`src/rtl/sparse_cfg_pkg.sv`:
```
// Shared types and address-field constants for the sparse config responder.
package sparse_cfg_pkg;

    typedef enum logic [1:0] {
        ST_UNCFG  = 2'd0,
        ST_CFGING = 2'd1,
        ST_READY  = 2'd2
    } cfg_state_t;

    localparam int unsigned TILE_LSB   = 0;
    localparam int unsigned TILE_MSB   = 15;
    localparam int unsigned IDX_LSB    = 24;
    localparam int unsigned IDX_MSB    = 31;
    localparam int unsigned COMMIT_BIT = 0;

endpackage

```
`src/rtl/sparse_cfg_regfile.sv`:
```
// NUM_REGS x 32 register storage: one write port, one registered read port
// (out-of-range reads return zero) and a flattened view of all registers.
module sparse_cfg_regfile
    import sparse_cfg_pkg::*;
#(
    parameter int NUM_REGS = 16,
    parameter int AW       = $clog2(NUM_REGS)
) (
    input  logic                   clk,
    input  logic                   rst,
    input  logic                   i_we,
    input  logic [AW-1:0]          i_waddr,
    input  logic [31:0]            i_wdata,
    input  logic                   i_re,
    input  logic                   i_rzero,
    input  logic [AW-1:0]          i_raddr,
    output logic [31:0]            o_rdata,
    output logic [NUM_REGS*32-1:0] o_flat
);

    logic [31:0] r_mem [NUM_REGS];
    logic [31:0] r_rdata;

    // Register array write port; cleared asynchronously on reset.
    always_ff @(posedge clk or posedge rst) begin
        if (rst) begin
            for (int unsigned i = 0; i < NUM_REGS; i++) begin
                r_mem[i] <= '0;
            end
        end else if (i_we) begin
            r_mem[i_waddr] <= i_wdata;
        end
    end

    // Registered read port; samples the pre-write value on a same-edge write.
    always_ff @(posedge clk or posedge rst) begin
        if (rst) begin
            r_rdata <= '0;
        end else if (i_re) begin
            r_rdata <= i_rzero ? '0 : r_mem[i_raddr];
        end
    end

    // Flatten the array so register i lands at bits [32*i+31:32*i].
    always_comb begin
        o_flat = '0;
        for (int unsigned i = 0; i < NUM_REGS; i++) begin
            o_flat[32*i +: 32] = r_mem[i];
        end
    end

    assign o_rdata = r_rdata;

endmodule

```
`src/rtl/sparse_cfg_responder.sv`:
```
// Tile-addressed config responder: address decode, configuration FSM,
// sticky error flag and saturating write counter around a register file.
module sparse_cfg_responder
    import sparse_cfg_pkg::*;
#(
    parameter logic [15:0] TILE_ID  = 16'h0000,
    parameter int          NUM_REGS = 16
) (
    input  logic                   clk,
    input  logic                   reset,
    input  logic                   stall,
    input  logic [31:0]            config_config_addr,
    input  logic [31:0]            config_config_data,
    input  logic                   config_read,
    input  logic                   config_write,
    output logic [31:0]            read_config_data,
    output logic                   read_valid,
    output logic [NUM_REGS*32-1:0] cfg_regs,
    output logic                   config_done,
    output logic                   cfg_err,
    output logic [15:0]            write_count
);

    localparam int          AW         = $clog2(NUM_REGS);
    localparam logic [8:0]  NREGS9     = 9'(NUM_REGS);
    localparam logic [7:0]  COMMIT_IDX = 8'(NUM_REGS - 1);

    cfg_state_t  r_state, w_state_nxt;
    logic        r_rvalid;
    logic        r_err;
    logic [15:0] r_wcount;

    logic [7:0]  w_idx;
    logic        w_tile;
    logic        w_idx_ok;
    logic        w_hit;
    logic        w_wr_acc;
    logic        w_rd_do;
    logic        w_err;
    logic        w_commit;

    assign w_idx    = config_config_addr[IDX_MSB:IDX_LSB];
    assign w_tile   = (config_config_addr[TILE_MSB:TILE_LSB] == TILE_ID);
    assign w_idx_ok = ({1'b0, w_idx} < NREGS9);
    assign w_hit    = w_tile & w_idx_ok;
    assign w_wr_acc = config_write & w_hit & stall;
    // A write to this tile always wins over a simultaneous read.
    assign w_rd_do  = config_read & w_tile & ~config_write;
    assign w_err    = w_tile & ((~w_idx_ok & (config_read | config_write))
                              | (config_write & w_idx_ok & ~stall)
                              | (config_read & config_write));
    assign w_commit = w_wr_acc & (w_idx == COMMIT_IDX)
                    & config_config_data[COMMIT_BIT];

    sparse_cfg_regfile #(
        .NUM_REGS (NUM_REGS),
        .AW       (AW)
    ) u_regfile (
        .clk      (clk),
        .rst      (reset),
        .i_we     (w_wr_acc),
        .i_waddr  (w_idx[AW-1:0]),
        .i_wdata  (config_config_data),
        .i_re     (w_rd_do),
        .i_rzero  (~w_idx_ok),
        .i_raddr  (w_idx[AW-1:0]),
        .o_rdata  (read_config_data),
        .o_flat   (cfg_regs)
    );

    // FSM state register.
    always_ff @(posedge clk or posedge reset) begin
        if (reset) begin
            r_state <= ST_UNCFG;
        end else begin
            r_state <= w_state_nxt;
        end
    end

    // Next state: any accepted write lands in READY if it commits, else CFGING.
    always_comb begin
        w_state_nxt = r_state;
        if (w_wr_acc) begin
            w_state_nxt = w_commit ? ST_READY : ST_CFGING;
        end
    end

    // Read-valid pulse, sticky error flag and saturating accepted-write count.
    always_ff @(posedge clk or posedge reset) begin
        if (reset) begin
            r_rvalid <= 1'b0;
            r_err    <= 1'b0;
            r_wcount <= '0;
        end else begin
            r_rvalid <= w_rd_do;
            if (w_err) begin
                r_err <= 1'b1;
            end
            if (w_wr_acc && (r_wcount != 16'hFFFF)) begin
                r_wcount <= r_wcount + 16'd1;
            end
        end
    end

    assign read_valid  = r_rvalid;
    assign cfg_err     = r_err;
    assign write_count = r_wcount;
    assign config_done = (r_state == ST_READY);

endmodule

```
`config.mk`:
```
export PLATFORM = ihp-sg13g2
export DESIGN_NAME = sparse_cfg_responder
export DESIGN_NICKNAME = d
export VERILOG_FILES = /design/src/rtl/sparse_cfg_pkg.sv /design/src/rtl/sparse_cfg_regfile.sv /design/src/rtl/sparse_cfg_responder.sv
export SDC_FILE = /design/constraint.sdc
export NUM_CORES = 1
export LEC_CHECK = 0
export ABC_AREA = 1
export BUFFER_PORTS_ARGS = -buffer_cell sg13g2_buf_2
export CORE_MARGIN = 24
export CORE_UTILIZATION = 50
export CTS_BUF_LIST = sg13g2_buf_16
export CTS_CLUSTER_DIAMETER = 30
export DETAILED_ROUTE_END_ITERATION = 16
export GPL_ROUTABILITY_DRIVEN = 0
export HOLD_SLACK_MARGIN = 0.02
export PLACE_DENSITY_LB_ADDON = 0.12
export SETUP_SLACK_MARGIN = 0.3
export SKIP_LAST_GASP = 1
export SYNTH_ARGS = -nofsm -noshare
export SYNTH_HDL_FRONTEND = slang
export SYNTH_SLANG_ARGS = --single-unit
```
`constraint.sdc`:
```
create_clock -name clk -period 25 [get_ports clk]
set_input_delay 3.75 -clock clk [delete_from_list [all_inputs] [get_ports clk]]
set_output_delay 3.75 -clock clk [all_outputs]
set_load 0.01 [all_outputs]
```
Yosys cells after proc, flatten, opt, wreduce, memory -nomap -nowiden
Index checks and enable logic that the tools add are counted.
{"block": "word_totals", "register_bits": 564, "input_bits": 69}
{"block": "op_classes", "n_addsub": 1, "n_lt_le_gt_ge": 3, "eq_ne": 3, "muxes": 8, "n_bitwise": 19, "reduce_logical": 3}
{"op": "bitwise mux 512 bit", "count": 1}
{"op": "binary-select mux 32 bit (select 4 bit)", "count": 1}
{"op": "demux 32 bit (select 4 bit)", "count": 1}
{"op": "2-to-1 mux 32 bit", "count": 4}
{"op": "adder 16 x 1 -> 16 bit (second input constant)", "count": 1}
{"op": "logical NOT 16 bit", "count": 1}
{"op": "!= test 16 bit (second input constant)", "count": 1}
{"op": "bitwise AND 1 bit", "count": 12}
{"op": "== test 8 x 4 -> 1 bit (second input constant)", "count": 1}
{"op": "less-than comparator 8 x 5 -> 1 bit (second input constant)", "count": 1}
{"op": ">= comparator 5 bit (second input constant)", "count": 1}
{"op": "less-than comparator 5 x 1 -> 1 bit (second input constant)", "count": 1}
{"op": "NOT 4 -> 5 bit", "count": 1}
{"op": "NOT 1 bit", "count": 3}
{"op": "bitwise OR 1 bit", "count": 3}
{"op": "== test 2 bit (second input constant)", "count": 1}
{"op": "logical AND 1 bit", "count": 2}
{"op": "2-to-1 mux 2 bit", "count": 1}

Longest topological paths before layout
Gate-level depths: netlist of run 1.
{"block": "depth", "ltp_word": 7, "ltp_mapped": 14, "ltp_nobuf": 10}

Modules after synthesis
From an unflattened synthesis of run 1, not the netlist that was laid out.
{"block": "hier_totals", "cells_unflattened": 3480, "hier_area_um2": 53112.9}
{"module": "sparse_cfg_regfile", "n_inst": 1, "cells_per_inst": 3341, "area_each_um2": 51075.4, "seq_area_each_um2": 26649.9}
{"module": "sparse_cfg_responder", "n_inst": 1, "cells_per_inst": 139, "area_each_um2": 2037.6, "seq_area_each_um2": 979.8}

Least setup slack after synthesis of run 1
OpenSTA, ideal clock, no wires.
{"block": "synth_path", "kind": "input to register", "start": "input config_config_addr[10]", "end": "register u_regfile.r_mem, in the netlist u_regfile.o_flat[0]", "setup_ps": 130, "t_arrival_ps": 4878, "slack_ps": 19992, "stages": 10, "n_path_buf": 4, "path_cell_list": "nor4_1 -> nand4_1 -> buf_1 -> nand3b_1 -> buf_1 -> nor2_1 -> nand2_1 -> buf_1 -> buf_1 -> o21ai_1"}
{"block": "synth_between", "elab_chain_cells": 4}
{"item": "start, declared", "line_no": "sparse_cfg_responder.sv:12", "source": "input logic [31:0] config_config_addr,"}
{"item": "logical NOT 16 bit", "line_no": "sparse_cfg_responder.sv:43", "source": "assign w_tile = (config_config_addr[TILE_MSB:TILE_LSB] == TILE_ID);"}
{"item": "bitwise AND 1 bit", "line_no": "sparse_cfg_responder.sv:45", "source": "assign w_hit = w_tile & w_idx_ok;"}
{"item": "bitwise AND 1 bit (2 in a row)", "line_no": "sparse_cfg_responder.sv:46", "source": "assign w_wr_acc = config_write & w_hit & stall;"}
{"item": "end signal, assigned by index", "line_no": "sparse_cfg_regfile.sv:31", "source": "r_mem[i_waddr] <= i_wdata;"}
{"item": "end, declared", "line_no": "sparse_cfg_regfile.sv:21", "source": "logic [31:0] r_mem [NUM_REGS];"}
Every way passes these cells.
A chain may end at the register's enable or synchronous reset.

Final worst setup path of run 1
{"block": "layout_path", "start": "input config_config_addr[3]", "end": "register u_regfile.r_mem, in the netlist u_regfile.o_flat[321]"}
Same word-level chain as after synthesis.

==> results.sh, run 1 <==
export IMPL_status="finished, violations left"
export IMPL_violations="max-fanout violations"
export IMPL_fin_worst_skew_ns=0.0373
export IMPL_cap_violations=0
export IMPL_n_antenna_cell=0
export IMPL_final_setup_tns_ns=0
export IMPL_synth_top_area_share=0.624
export IMPL_syn_nets=2582
export IMPL_grt_pass1_vias=23700
export IMPL_rows=78
export IMPL_max_slew_margin=0.655
export IMPL_root_buffer="buf_16"
export IMPL_cts_hold_buf=0
export IMPL_post_cts_setup_buffers=0
export IMPL_antenna_found_initial=0
export IMPL_syn_area_um2=44300
export IMPL_rrSetupSlack_ns=22.58
export IMPL_cts_resized=0
export IMPL_synth_commonest_cells="564 x dfrbpq_1, 551 x nand2_1, 549 x o21ai_1, 256 x a22oi_1, 231 x buf_1"
export IMPL_synth_area_leaders="dfrbpq_1 62%, o21ai_1 11%, nand2_1 9.0%"
export IMPL_wl_per_cell_um=39.1
export IMPL_cts_tree="built"
export IMPL_leakage_nw=2210
export IMPL_synth_most_common_cell="dfrbpq_1"
export IMPL_startpoint="config_config_addr[3]"
export IMPL_critPathMaxFanout=8
export IMPL_synth_cells=2513
export IMPL_drt_iter0_markers=2136
export IMPL_rr_startpoint="write_count[0]"
export IMPL_rsz0062_at_grt="no"
export IMPL_num_vias=24300
export IMPL_seq_area_frac_synth=0.624
export IMPL_ys_warn_count=1
export IMPL_metal3_length_mm=64.1
export IMPL_io_pins=632
export IMPL_fin_hold_ws_ns=0.294
export IMPL_cts_buffers=187
export IMPL_setup_violations=0
export IMPL_drv_fanout=1
export IMPL_dr_pass1_iters=5
export IMPL_fill_cells=3878
export IMPL_ant_nets=0
export IMPL_wl_metal2_mm=65.7
export IMPL_dp_final_hpwl_mm=110
export IMPL_h_tree_depth=5
export IMPL_power_density_nw_per_um2=47.0
export IMPL_slew_viol_final=0
export IMPL_clock_fmax_mhz=155
export IMPL_synth_ff_type="dfrbpq_1"
export IMPL_wirelength_mm=141
export IMPL_wl_metal4_mm=10.8
export IMPL_worstMarginPinSlew_ns=0.864
export IMPL_hp_class="register to register"
export IMPL_viasPerCell=6.74
export IMPL_ys_ff_latch=564
export IMPL_drive_above_1_share=0.248
export IMPL_cp_end_kind="register"
export IMPL_insertion_delay_ns=0.42
export IMPL_p_total_mw=2.86
export IMPL_hold_viol=0
export IMPL_die_w_um=346
export IMPL_drc=0
export IMPL_post_route_min_period_ns=6.45
export IMPL_area_growth_pct=37.5
export IMPL_die_h_um=346
export IMPL_groute_usage_overall=0.149
export IMPL_initial_core_util=0.505
export IMPL_worstPathArrival_ns=6.70
export IMPL_grt_max_degree=17
export IMPL_path_clk_slew_ns=0.02
export IMPL_finalCritPeriodShare=0.258
export IMPL_crit_type="input pin to register"
export IMPL_crit_end="u_regfile.o_flat[321]"
export IMPL_startpoint_type="input pin"
export IMPL_cts_buffer_depth=4
export IMPL_die_area_um2=119000
export IMPL_worst_r2r_cell_count=11
export IMPL_io_buffers=623
export IMPL_syn_area_per_cell_um2=17.6
export IMPL_nNetsFinal=3577
export IMPL_tap_cells=0
export IMPL_yosys_area_top_type="dfrbpq_1"
export IMPL_core_um2=87600
export IMPL_clock_sinks=564
export IMPL_ir_worst_vdd_mv=1.18
export IMPL_crit_required_ns=25.25
export IMPL_grt_pass1_wl_mm=199
export IMPL_grt_overflow=0
export IMPL_ys_types=25
export IMPL_r2r_end="write_count[1]"
-- cell type report --
type	count	area [µm²]	area share
clock buffers	198	8980	0.148
clock inverters	89	720	0.0118
inverters	82	446	0.00733
multi-input cells	1630	14400	0.237
flip-flops and latches	564	27600	0.454
repair buffers	1043	8700	0.143
-- flip-flops by register name, indices dropped and copies added (netlist names) --
signal             count
r_state                2
write_count           16
cfg_err                1
read_valid             1
u_regfile.o_flat     512
u_regfile.o_rdata     32
-- how the worst min path moves through the flow --
stage	from	endpoint	slack [ns]	cells after the start
finish	cfg_err	cfg_err	0.29	1
floorplan	r_state[1]	r_state[1]	0.28	2
global placement	cfg_err	cfg_err	0.28	1
CTS	cfg_err	cfg_err	0.29	1
detailed placement	cfg_err	cfg_err	0.28	1
global route	cfg_err	cfg_err	0.30	1
-- metal layers --
layer | share of wire | track usage | vias to the layer above
Metal5 | 0.0017 | 0.000576 | -
Metal3 | 0.46 | 0.242 | 1273
Metal4 | 0.076 | 0.0134 | 15
Metal2 | 0.47 | 0.354 | 11700
Metal1 | - | - | 11300
-- placed cells by master, fill, tap and decap left out --
| master | instances |
|---|---|
| buf_2 | 623 |
| inv_1 | 111 |
| nand3b_1 | 1 |
| dfrbpq_1 | 564 |
| nand4_1 | 4 |
| nand2_1 | 551 |
| nand2b_1 | 35 |
| nor3_2 | 3 |
| a21oi_1 | 131 |
| xnor2_1 | 6 |
| a22oi_1 | 256 |
| nand2_2 | 12 |
| inv_4 | 35 |
| nor3_1 | 2 |
| xor2_1 | 3 |
| inv_2 | 25 |
| nand3_1 | 17 |
| buf_1 | 420 |
| nor2b_1 | 9 |
| mux2_1 | 1 |
| nor4_1 | 36 |
| buf_16 | 198 |
| or4_1 | 1 |
| o21ai_1 | 549 |
| nor2_1 | 13 |
-- cell families after synthesis --
family,Yosys count,share of synthesized area
flops,564,0.624
simple gates,684,0.120
buf+inv,319,0.0506
compound gates,936,0.202
mux,1,0.000410
xor+xnor,9,0.00295
-- report_power, final --
group / switching (mW) / internal [mW] / total (mW)
clock network: 0.429 / 1.17 / 1.60
logic: 0.0375 / 0.00887 / 0.0467
registers: 0.00000971 / 1.22 / 1.22
-- per-stage QoR --
| step | instance area (µm²) | util | worst slack [ns] | std cells |
|---|---|---|---|---|
| after global placement | 51200 | 0.584 | 18.30 | 3319 |
| after CTS | 60900 | 0.695 | 18.65 | 3606 |
| after floorplan | 44300 | - | 11.58 | 2513 |
| final | 60900 | 0.695 | 18.55 | 3606 |
| after global routing | 60900 | 0.695 | 18.22 | 3606 |
| after detailed placement | 51200 | 0.584 | 18.23 | 3319 |
-- worst max-delay path, stage by stage --
cell and delay [ns]:
buf_2 0.06, nor4_1 0.26, nand4_1 0.30, nand3b_1 0.43, nor2_1 0.24, nand2_1 0.40, buf_1 0.23, buf_1 0.20
buf_1 0.18, buf_1 0.18, buf_1 0.18, buf_1 0.17, o21ai_1 0.12
Power figures use the tool's default switching activity.
==> run 2, diff against run 1 <==
clock period = 6.43 ns   (was 25 ns; I/O delays follow)
==> results.sh, run 2 (synthesis gave the netlist of run 1 again) <==
export IMPL_status="finished, violations left"
export IMPL_violations="max-fanout violations"
export IMPL_path_cells="buf_2, nor4_1, nand4_1, nand3b_1, nor2_1, nand2_1, buf_1, buf_1, buf_1, buf_1, o21ai_1"
export IMPL_drive_above_1_share=0.253
export IMPL_nNetsFinal=3578
export IMPL_worst_r2r_cell_count=11
export IMPL_hp_class="register to register"
export IMPL_clock_sinks=564
export IMPL_core_um2=87600
export IMPL_critPathMaxFanout=8
export IMPL_grt_overflow=0
export IMPL_cp_end_kind="register"
export IMPL_power_density_nw_per_um2=188
export IMPL_clock_fmax_mhz=310
export IMPL_h_tree_depth=5
export IMPL_cpLargestDelayFamily="simple AND/OR/NAND/NOR gates"
export IMPL_hp_start="u_regfile.o_rdata[21]"
export IMPL_dp_final_hpwl_mm=110
export IMPL_grt_pass1_vias=23400
export IMPL_antenna_found_initial=0
export IMPL_final_common_cell="buf_2"
export IMPL_cts_tree="built"
export IMPL_leakage_nw=2180
export IMPL_rr_startpoint="write_count[0]"
export IMPL_path_clk_slew_ns=0.02
export IMPL_drc=0
export IMPL_wl_per_cell_um=39.2
export IMPL_post_cts_setup_buffers=0
export IMPL_ir_worst_vdd_mv=4.85
export IMPL_io_buffers=623
export IMPL_hold_viol=0
export IMPL_whs_endpoint="u_regfile.o_rdata[21]"
export IMPL_rrSetupSlack_ns=3.93
export IMPL_cap_violations=0
export IMPL_largest_reg_flops=512
export IMPL_wirelength_mm=142
export IMPL_drt_iter0_markers=2101
export IMPL_final_cell_mix="623 x buf_2, 564 x dfrbpq_1, 551 x nand2_1"
export IMPL_crit_type="input pin to register"
export IMPL_path_buf_inv=5
export IMPL_initial_core_util=0.505
export IMPL_cp_common_cell="buf_1"
export IMPL_final_setup_tns_ns=0
export IMPL_crit_required_ns=6.70
export IMPL_cts_buffers=194
export IMPL_min_path_cells=2
export IMPL_startpoint_type="input pin"
export IMPL_rsz0062_at_grt="no"
export IMPL_setup_violations=0
export IMPL_die_w_um=346
export IMPL_ant_nets=0
export IMPL_num_vias=24300
export IMPL_cts_resized=0
export IMPL_startpoint="config_config_addr[10]"
export IMPL_finalCritPeriodShare=0.501
export IMPL_area_growth_pct=39.1
export IMPL_crit_slowest_cell="nand3b_1"
export IMPL_cts_buffer_depth=4
export IMPL_viasPerCell=6.72
export IMPL_r2r_end="write_count[5]"
export IMPL_rows=78
export IMPL_cts_hold_buf=0
export IMPL_fin_hold_ws_ns=0.296
export IMPL_groute_usage_overall=0.150
export IMPL_post_route_min_period_ns=3.22
export IMPL_root_buffer="buf_16"
export IMPL_n_antenna_cell=0
export IMPL_insertion_delay_ns=0.41
export IMPL_grt_pass1_wl_mm=199
export IMPL_slew_viol_final=0
export IMPL_worstPathArrival_ns=3.49
export IMPL_io_pins=632
export IMPL_fin_worst_skew_ns=0.0231
export IMPL_tap_cells=0
export IMPL_grt_max_degree=17
export IMPL_dr_pass1_iters=7
export IMPL_die_h_um=346
export IMPL_drv_fanout=1
export IMPL_max_slew_margin=0.722
export IMPL_die_area_um2=119000
export IMPL_worstMarginPinSlew_ns=0.696
export IMPL_slowest_delay_ns=0.44
==> run 2: cell count changes in the layout (fill, tap and decap cells not counted) <==
cell | before | now
inv_4 | 35 | 38
inv_1 | 111 | 112
buf_1 | 420 | 414
buf_16 | 198 | 214
==> run 2: worst max path at each step <==
stage | endpoint | slack (ns) | cells past startpoint
final | u_regfile.o_flat[259] | 3.21 | 11
after global routing | u_regfile.o_flat[30] | 3.06 | 12
after CTS | u_regfile.o_flat[259] | 3.32 | 11
after detailed placement | u_regfile.o_flat[258] | 2.89 | 11
after global placement | u_regfile.o_flat[256] | 2.94 | 11
after floorplan | cfg_err | 0.50 | 1
==> run 2: worst register-to-register path: stages (launching register included) <==
cell	delay, ns
dfrbpq_1	0.24
nand2_2	0.10
nor3_2	0.17
nand4_1	0.28
nor3_2	0.22
nand4_1	0.30
nor3_2	0.17
nand3_1	0.33
nand2_2	0.19
buf_1	0.26
nand2_2	0.08
nand2_1	0.04
==> run 2: per-stage QoR <==
step                      cells  power [mW]  worst slack (ns)  cell area [µm²]   util
after floorplan            2513        4.91             0.499            44300      -
after global placement     3313        4.93              2.94            51100  0.584
after detailed placement   3313        4.93              2.89            51100  0.584
after CTS                  3620        11.6              3.32            61600  0.703
after global routing       3620        11.7              3.06            61600  0.703
final                      3620        11.6              3.21            61600  0.703
==> run 2: per-layer routing <==
metal,part of all wire,GRT usage,routed length (µm),vias to the layer above
Metal1,-,-,-,11300
Metal4,0.070,0.0126,9880,26
Metal5,0.0013,0,180,-
Metal3,0.46,0.245,65200,1217
Metal2,0.47,0.353,66500,11700
==> run 2: area by class of cell <==
| cell class | count | area [µm²] |
|---|---|---|
| fill | 3866 | 26000 |
| clock inverter | 93 | 757 |
| sequential | 564 | 27600 |
| clock buffer | 214 | 9710 |
| timing repair buffer | 1037 | 8660 |
| inverter | 82 | 448 |
| multi-input combinational | 1630 | 14400 |
==> run 2: report_power, final <==
group | internal, mW | total [mW] | switching, mW
clock | 4.91 | 6.66 | 1.75
combinational | 0.0347 | 0.182 | 0.147
sequential | 4.72 | 4.72 | 0.0000364
==> run 3, diff against run 2 <==
ABC_AREA = 0   (was 1)
clock period = 3.09 ns   (was 6.43 ns; I/O delays follow)
==> results.sh, run 3 <==
export IMPL_viasPerCell=6.34
export IMPL_cp_end_kind="register"
export IMPL_utilization=0.682
export IMPL_synth_cells=1668
export IMPL_clkPwrFrac=0.567
export IMPL_critPathMaxFanout=8
export IMPL_dpl_cell_count=2409
export IMPL_yosys_area_top_type="dfrbpq_1"
export IMPL_io_buffers=623
export IMPL_switchingPower_mw=3.84
export IMPL_post_cts_setup_buffers=0
export IMPL_final_common_cell="buf_2"
export IMPL_dp_final_hpwl_mm=102
export IMPL_p_total_mw=24.1
export IMPL_drv_fanout=1
export IMPL_rsz0062_at_grt="no"
export IMPL_grt_max_degree=17
export IMPL_max_slew_margin=0.717
export IMPL_tap_cells=0
export IMPL_dr_pass1_iters=4
export IMPL_drt_iter0_markers=773
export IMPL_wl_per_cell_um=47.9
export IMPL_min_path_cells=2
export IMPL_whs_endpoint="u_regfile.o_flat[251]"
export IMPL_largest_reg_flops=512
export IMPL_final_cell_mix="651 x buf_2, 577 x mux2_1, 564 x dfrbpq_1"
export IMPL_stdcell_count=2719
export IMPL_cpLargestDelayFamily="simple AND/OR/NAND/NOR gates"
export IMPL_rows=80
export IMPL_initial_core_util=0.510
export IMPL_internal_power_mw=20.2
export IMPL_metal3_length_mm=71.3
export IMPL_final_area_um2=63400
export IMPL_cts_hold_buf=0
export IMPL_syn_area_um2=47500
export IMPL_slew_viol_final=0
export IMPL_synth_ff_type="dfrbpq_1"
export IMPL_seqPwrFrac=0.411
export IMPL_worstPathArrival_ns=2.51
export IMPL_wl_metal4_mm=1.09
export IMPL_worst_r2r_cell_count=5
export IMPL_clock_fmax_mhz=448
export IMPL_h_tree_depth=5
export IMPL_num_vias=17200
export IMPL_cp_common_cell="nor4_2"
export IMPL_synth_most_common_cell="mux2_1"
export IMPL_ys_warn_count=1
export IMPL_hp_start="config_config_data[27]"
export IMPL_nNetsFinal=2681
export IMPL_synth_area_leaders="dfrbpq_1 58%, mux2_1 22%, mux4_1 10%"
export IMPL_rrSetupSlack_ns=1.36
export IMPL_cap_violations=0
export IMPL_power_density_nw_per_um2=379
export IMPL_hp_class="input pin to register"
export IMPL_hold_viol=0
export IMPL_path_cells="buf_2, nor4_2, nand4_1, nor4_2, nor2b_2, buf_4, mux2_1"
export IMPL_die_h_um=356
export IMPL_crit_required_ns=3.36
export IMPL_cts_buffer_depth=4
export IMPL_ys_types=31
export IMPL_post_place_ws_ns=0.497
export IMPL_p_sw_frac=0.160
export IMPL_die_w_um=356
export IMPL_leakage_nw=2480
export IMPL_cts_tree="built"
export IMPL_setup_violations=0
export IMPL_syn_area_per_cell_um2=28.5
export IMPL_die_area_um2=127000
export IMPL_combinationalPowerShare=0.022
export IMPL_drive_above_1_share=0.350
export IMPL_grt_pass1_vias=19600
export IMPL_synth_commonest_cells="577 x mux2_1, 564 x dfrbpq_1, 128 x mux4_1, 111 x buf_1, 74 x nand2_1"
export IMPL_fill_cells=3864
export IMPL_wl_metal2_mm=57.3
export IMPL_grt_overflow=0
export IMPL_wirelength_mm=130
export IMPL_fin_hold_ws_ns=0.268
export IMPL_area_growth_pct=33.6
export IMPL_crit_type="input pin to register"
export IMPL_groute_usage_overall=0.130
export IMPL_ir_worst_vdd_mv=8.17
export IMPL_syn_nets=1737
export IMPL_worstMarginPinSlew_ns=0.708
export IMPL_regArea_um2=27600
export IMPL_ys_ff_latch=564
export IMPL_violations="max-fanout violations"
export IMPL_synth_top_area_share=0.582
export IMPL_insertion_delay_ns=0.40
export IMPL_path_clk_slew_ns=0.02
export IMPL_final_setup_tns_ns=0
export IMPL_worst_slack_ns=0.860
export IMPL_seq_area_frac_synth=0.582
export IMPL_cts_resized=0
export IMPL_drc=0
export IMPL_crit_slowest_cell="nor2b_2"
export IMPL_status="finished, violations left"
export IMPL_path_buf_inv=2
export IMPL_n_antenna_cell=0
export IMPL_finalCritPeriodShare=0.722
export IMPL_antenna_found_initial=0
export IMPL_ant_nets=0
export IMPL_clock_sinks=564
export IMPL_fin_worst_skew_ns=0.00941
export IMPL_r2r_end="write_count[10]"
export IMPL_grt_pass1_wl_mm=181
export IMPL_rr_startpoint="write_count[0]"
export IMPL_slowest_delay_ns=0.50
export IMPL_io_pins=632
export IMPL_cts_buffers=201
export IMPL_root_buffer="buf_16"
export IMPL_placed_area_um2=53100
export IMPL_post_route_min_period_ns=2.23
export IMPL_startpoint_type="input pin"
export IMPL_core_um2=93000
export IMPL_multi_input_area_um2=17200
-- run 3: cell count changes after synthesis, sizes merged, moves of 7 or more --
cell	delta
a21oi	-129
a22oi	-223
buf	-39
inv	-75
mux2	+576
mux4	+128
nand2	-489
nand2b	-28
nand3	-12
nor2b	-7
nor4	-28
o21ai	-546
-- run 3: routing by layer --
| metal | share of wire | GRT usage | up-vias |
|---|---|---|---|
| Metal1 | - | - | 8698 |
| Metal2 | 0.44 | 0.259 | 8340 |
| Metal3 | 0.55 | 0.259 | 193 |
| Metal4 | 0.0084 | 0.000299 | 12 |
| Metal5 | 0.0036 | 0.00148 | - |
-- run 3: power by group through the flow --
stage	logic (mW)	registers, mW	clock network [mW]
floorplan	0.370	9.98	0
global placement	0.516	9.96	0
detailed placement	0.524	9.96	0
CTS	0.526	9.89	13.6
global route	0.557	9.89	14.0
finish	0.527	9.89	13.6
-- run 3: kinds of logic (layout without fill, tap and decap cells) --
family          count (synthesis)  count (layout)  synth area share
flops                         564             564             0.582
mux                           705             705             0.323
buf+inv                       205            1256            0.0547
xor+xnor                       12              12           0.00367
compound gates                 38              38           0.00850
simple gates                  144             144            0.0278
-- run 3: worst max path at each step --
stage / startpoint / slack (ns) / depth (start not counted) / to
5_1_grt: config_config_addr[31] / 0.79 / 7 / u_regfile.o_flat[176]
3_5_place_dp: config_config_addr[31] / 0.50 / 7 / u_regfile.o_flat[176]
2_1_floorplan: reset / 1.18 / 1 / cfg_err
3_3_place_gp: config_config_addr[12] / 0.54 / 7 / u_regfile.o_flat[240]
6_report: config_config_addr[31] / 0.86 / 7 / u_regfile.o_flat[176]
4_1_cts: config_config_addr[31] / 0.94 / 7 / u_regfile.o_flat[176]
-- run 3: worst reg2reg max path, stage by stage, from the launching register on --
cell	delay, ns
dfrbpq_1	0.23
and3_1	0.22
nand4_1	0.16
nor4_1	0.60
nand4_1	0.27
xnor2_1	0.13
-- run 3: final cells by class --
type	instances	share of cell area
clock buffer	211	0.151
clock inverter	99	0.0120
inverter	7	0.000801
multi-input combinational	899	0.272
sequential	564	0.436
timing repair buffer	939	0.129
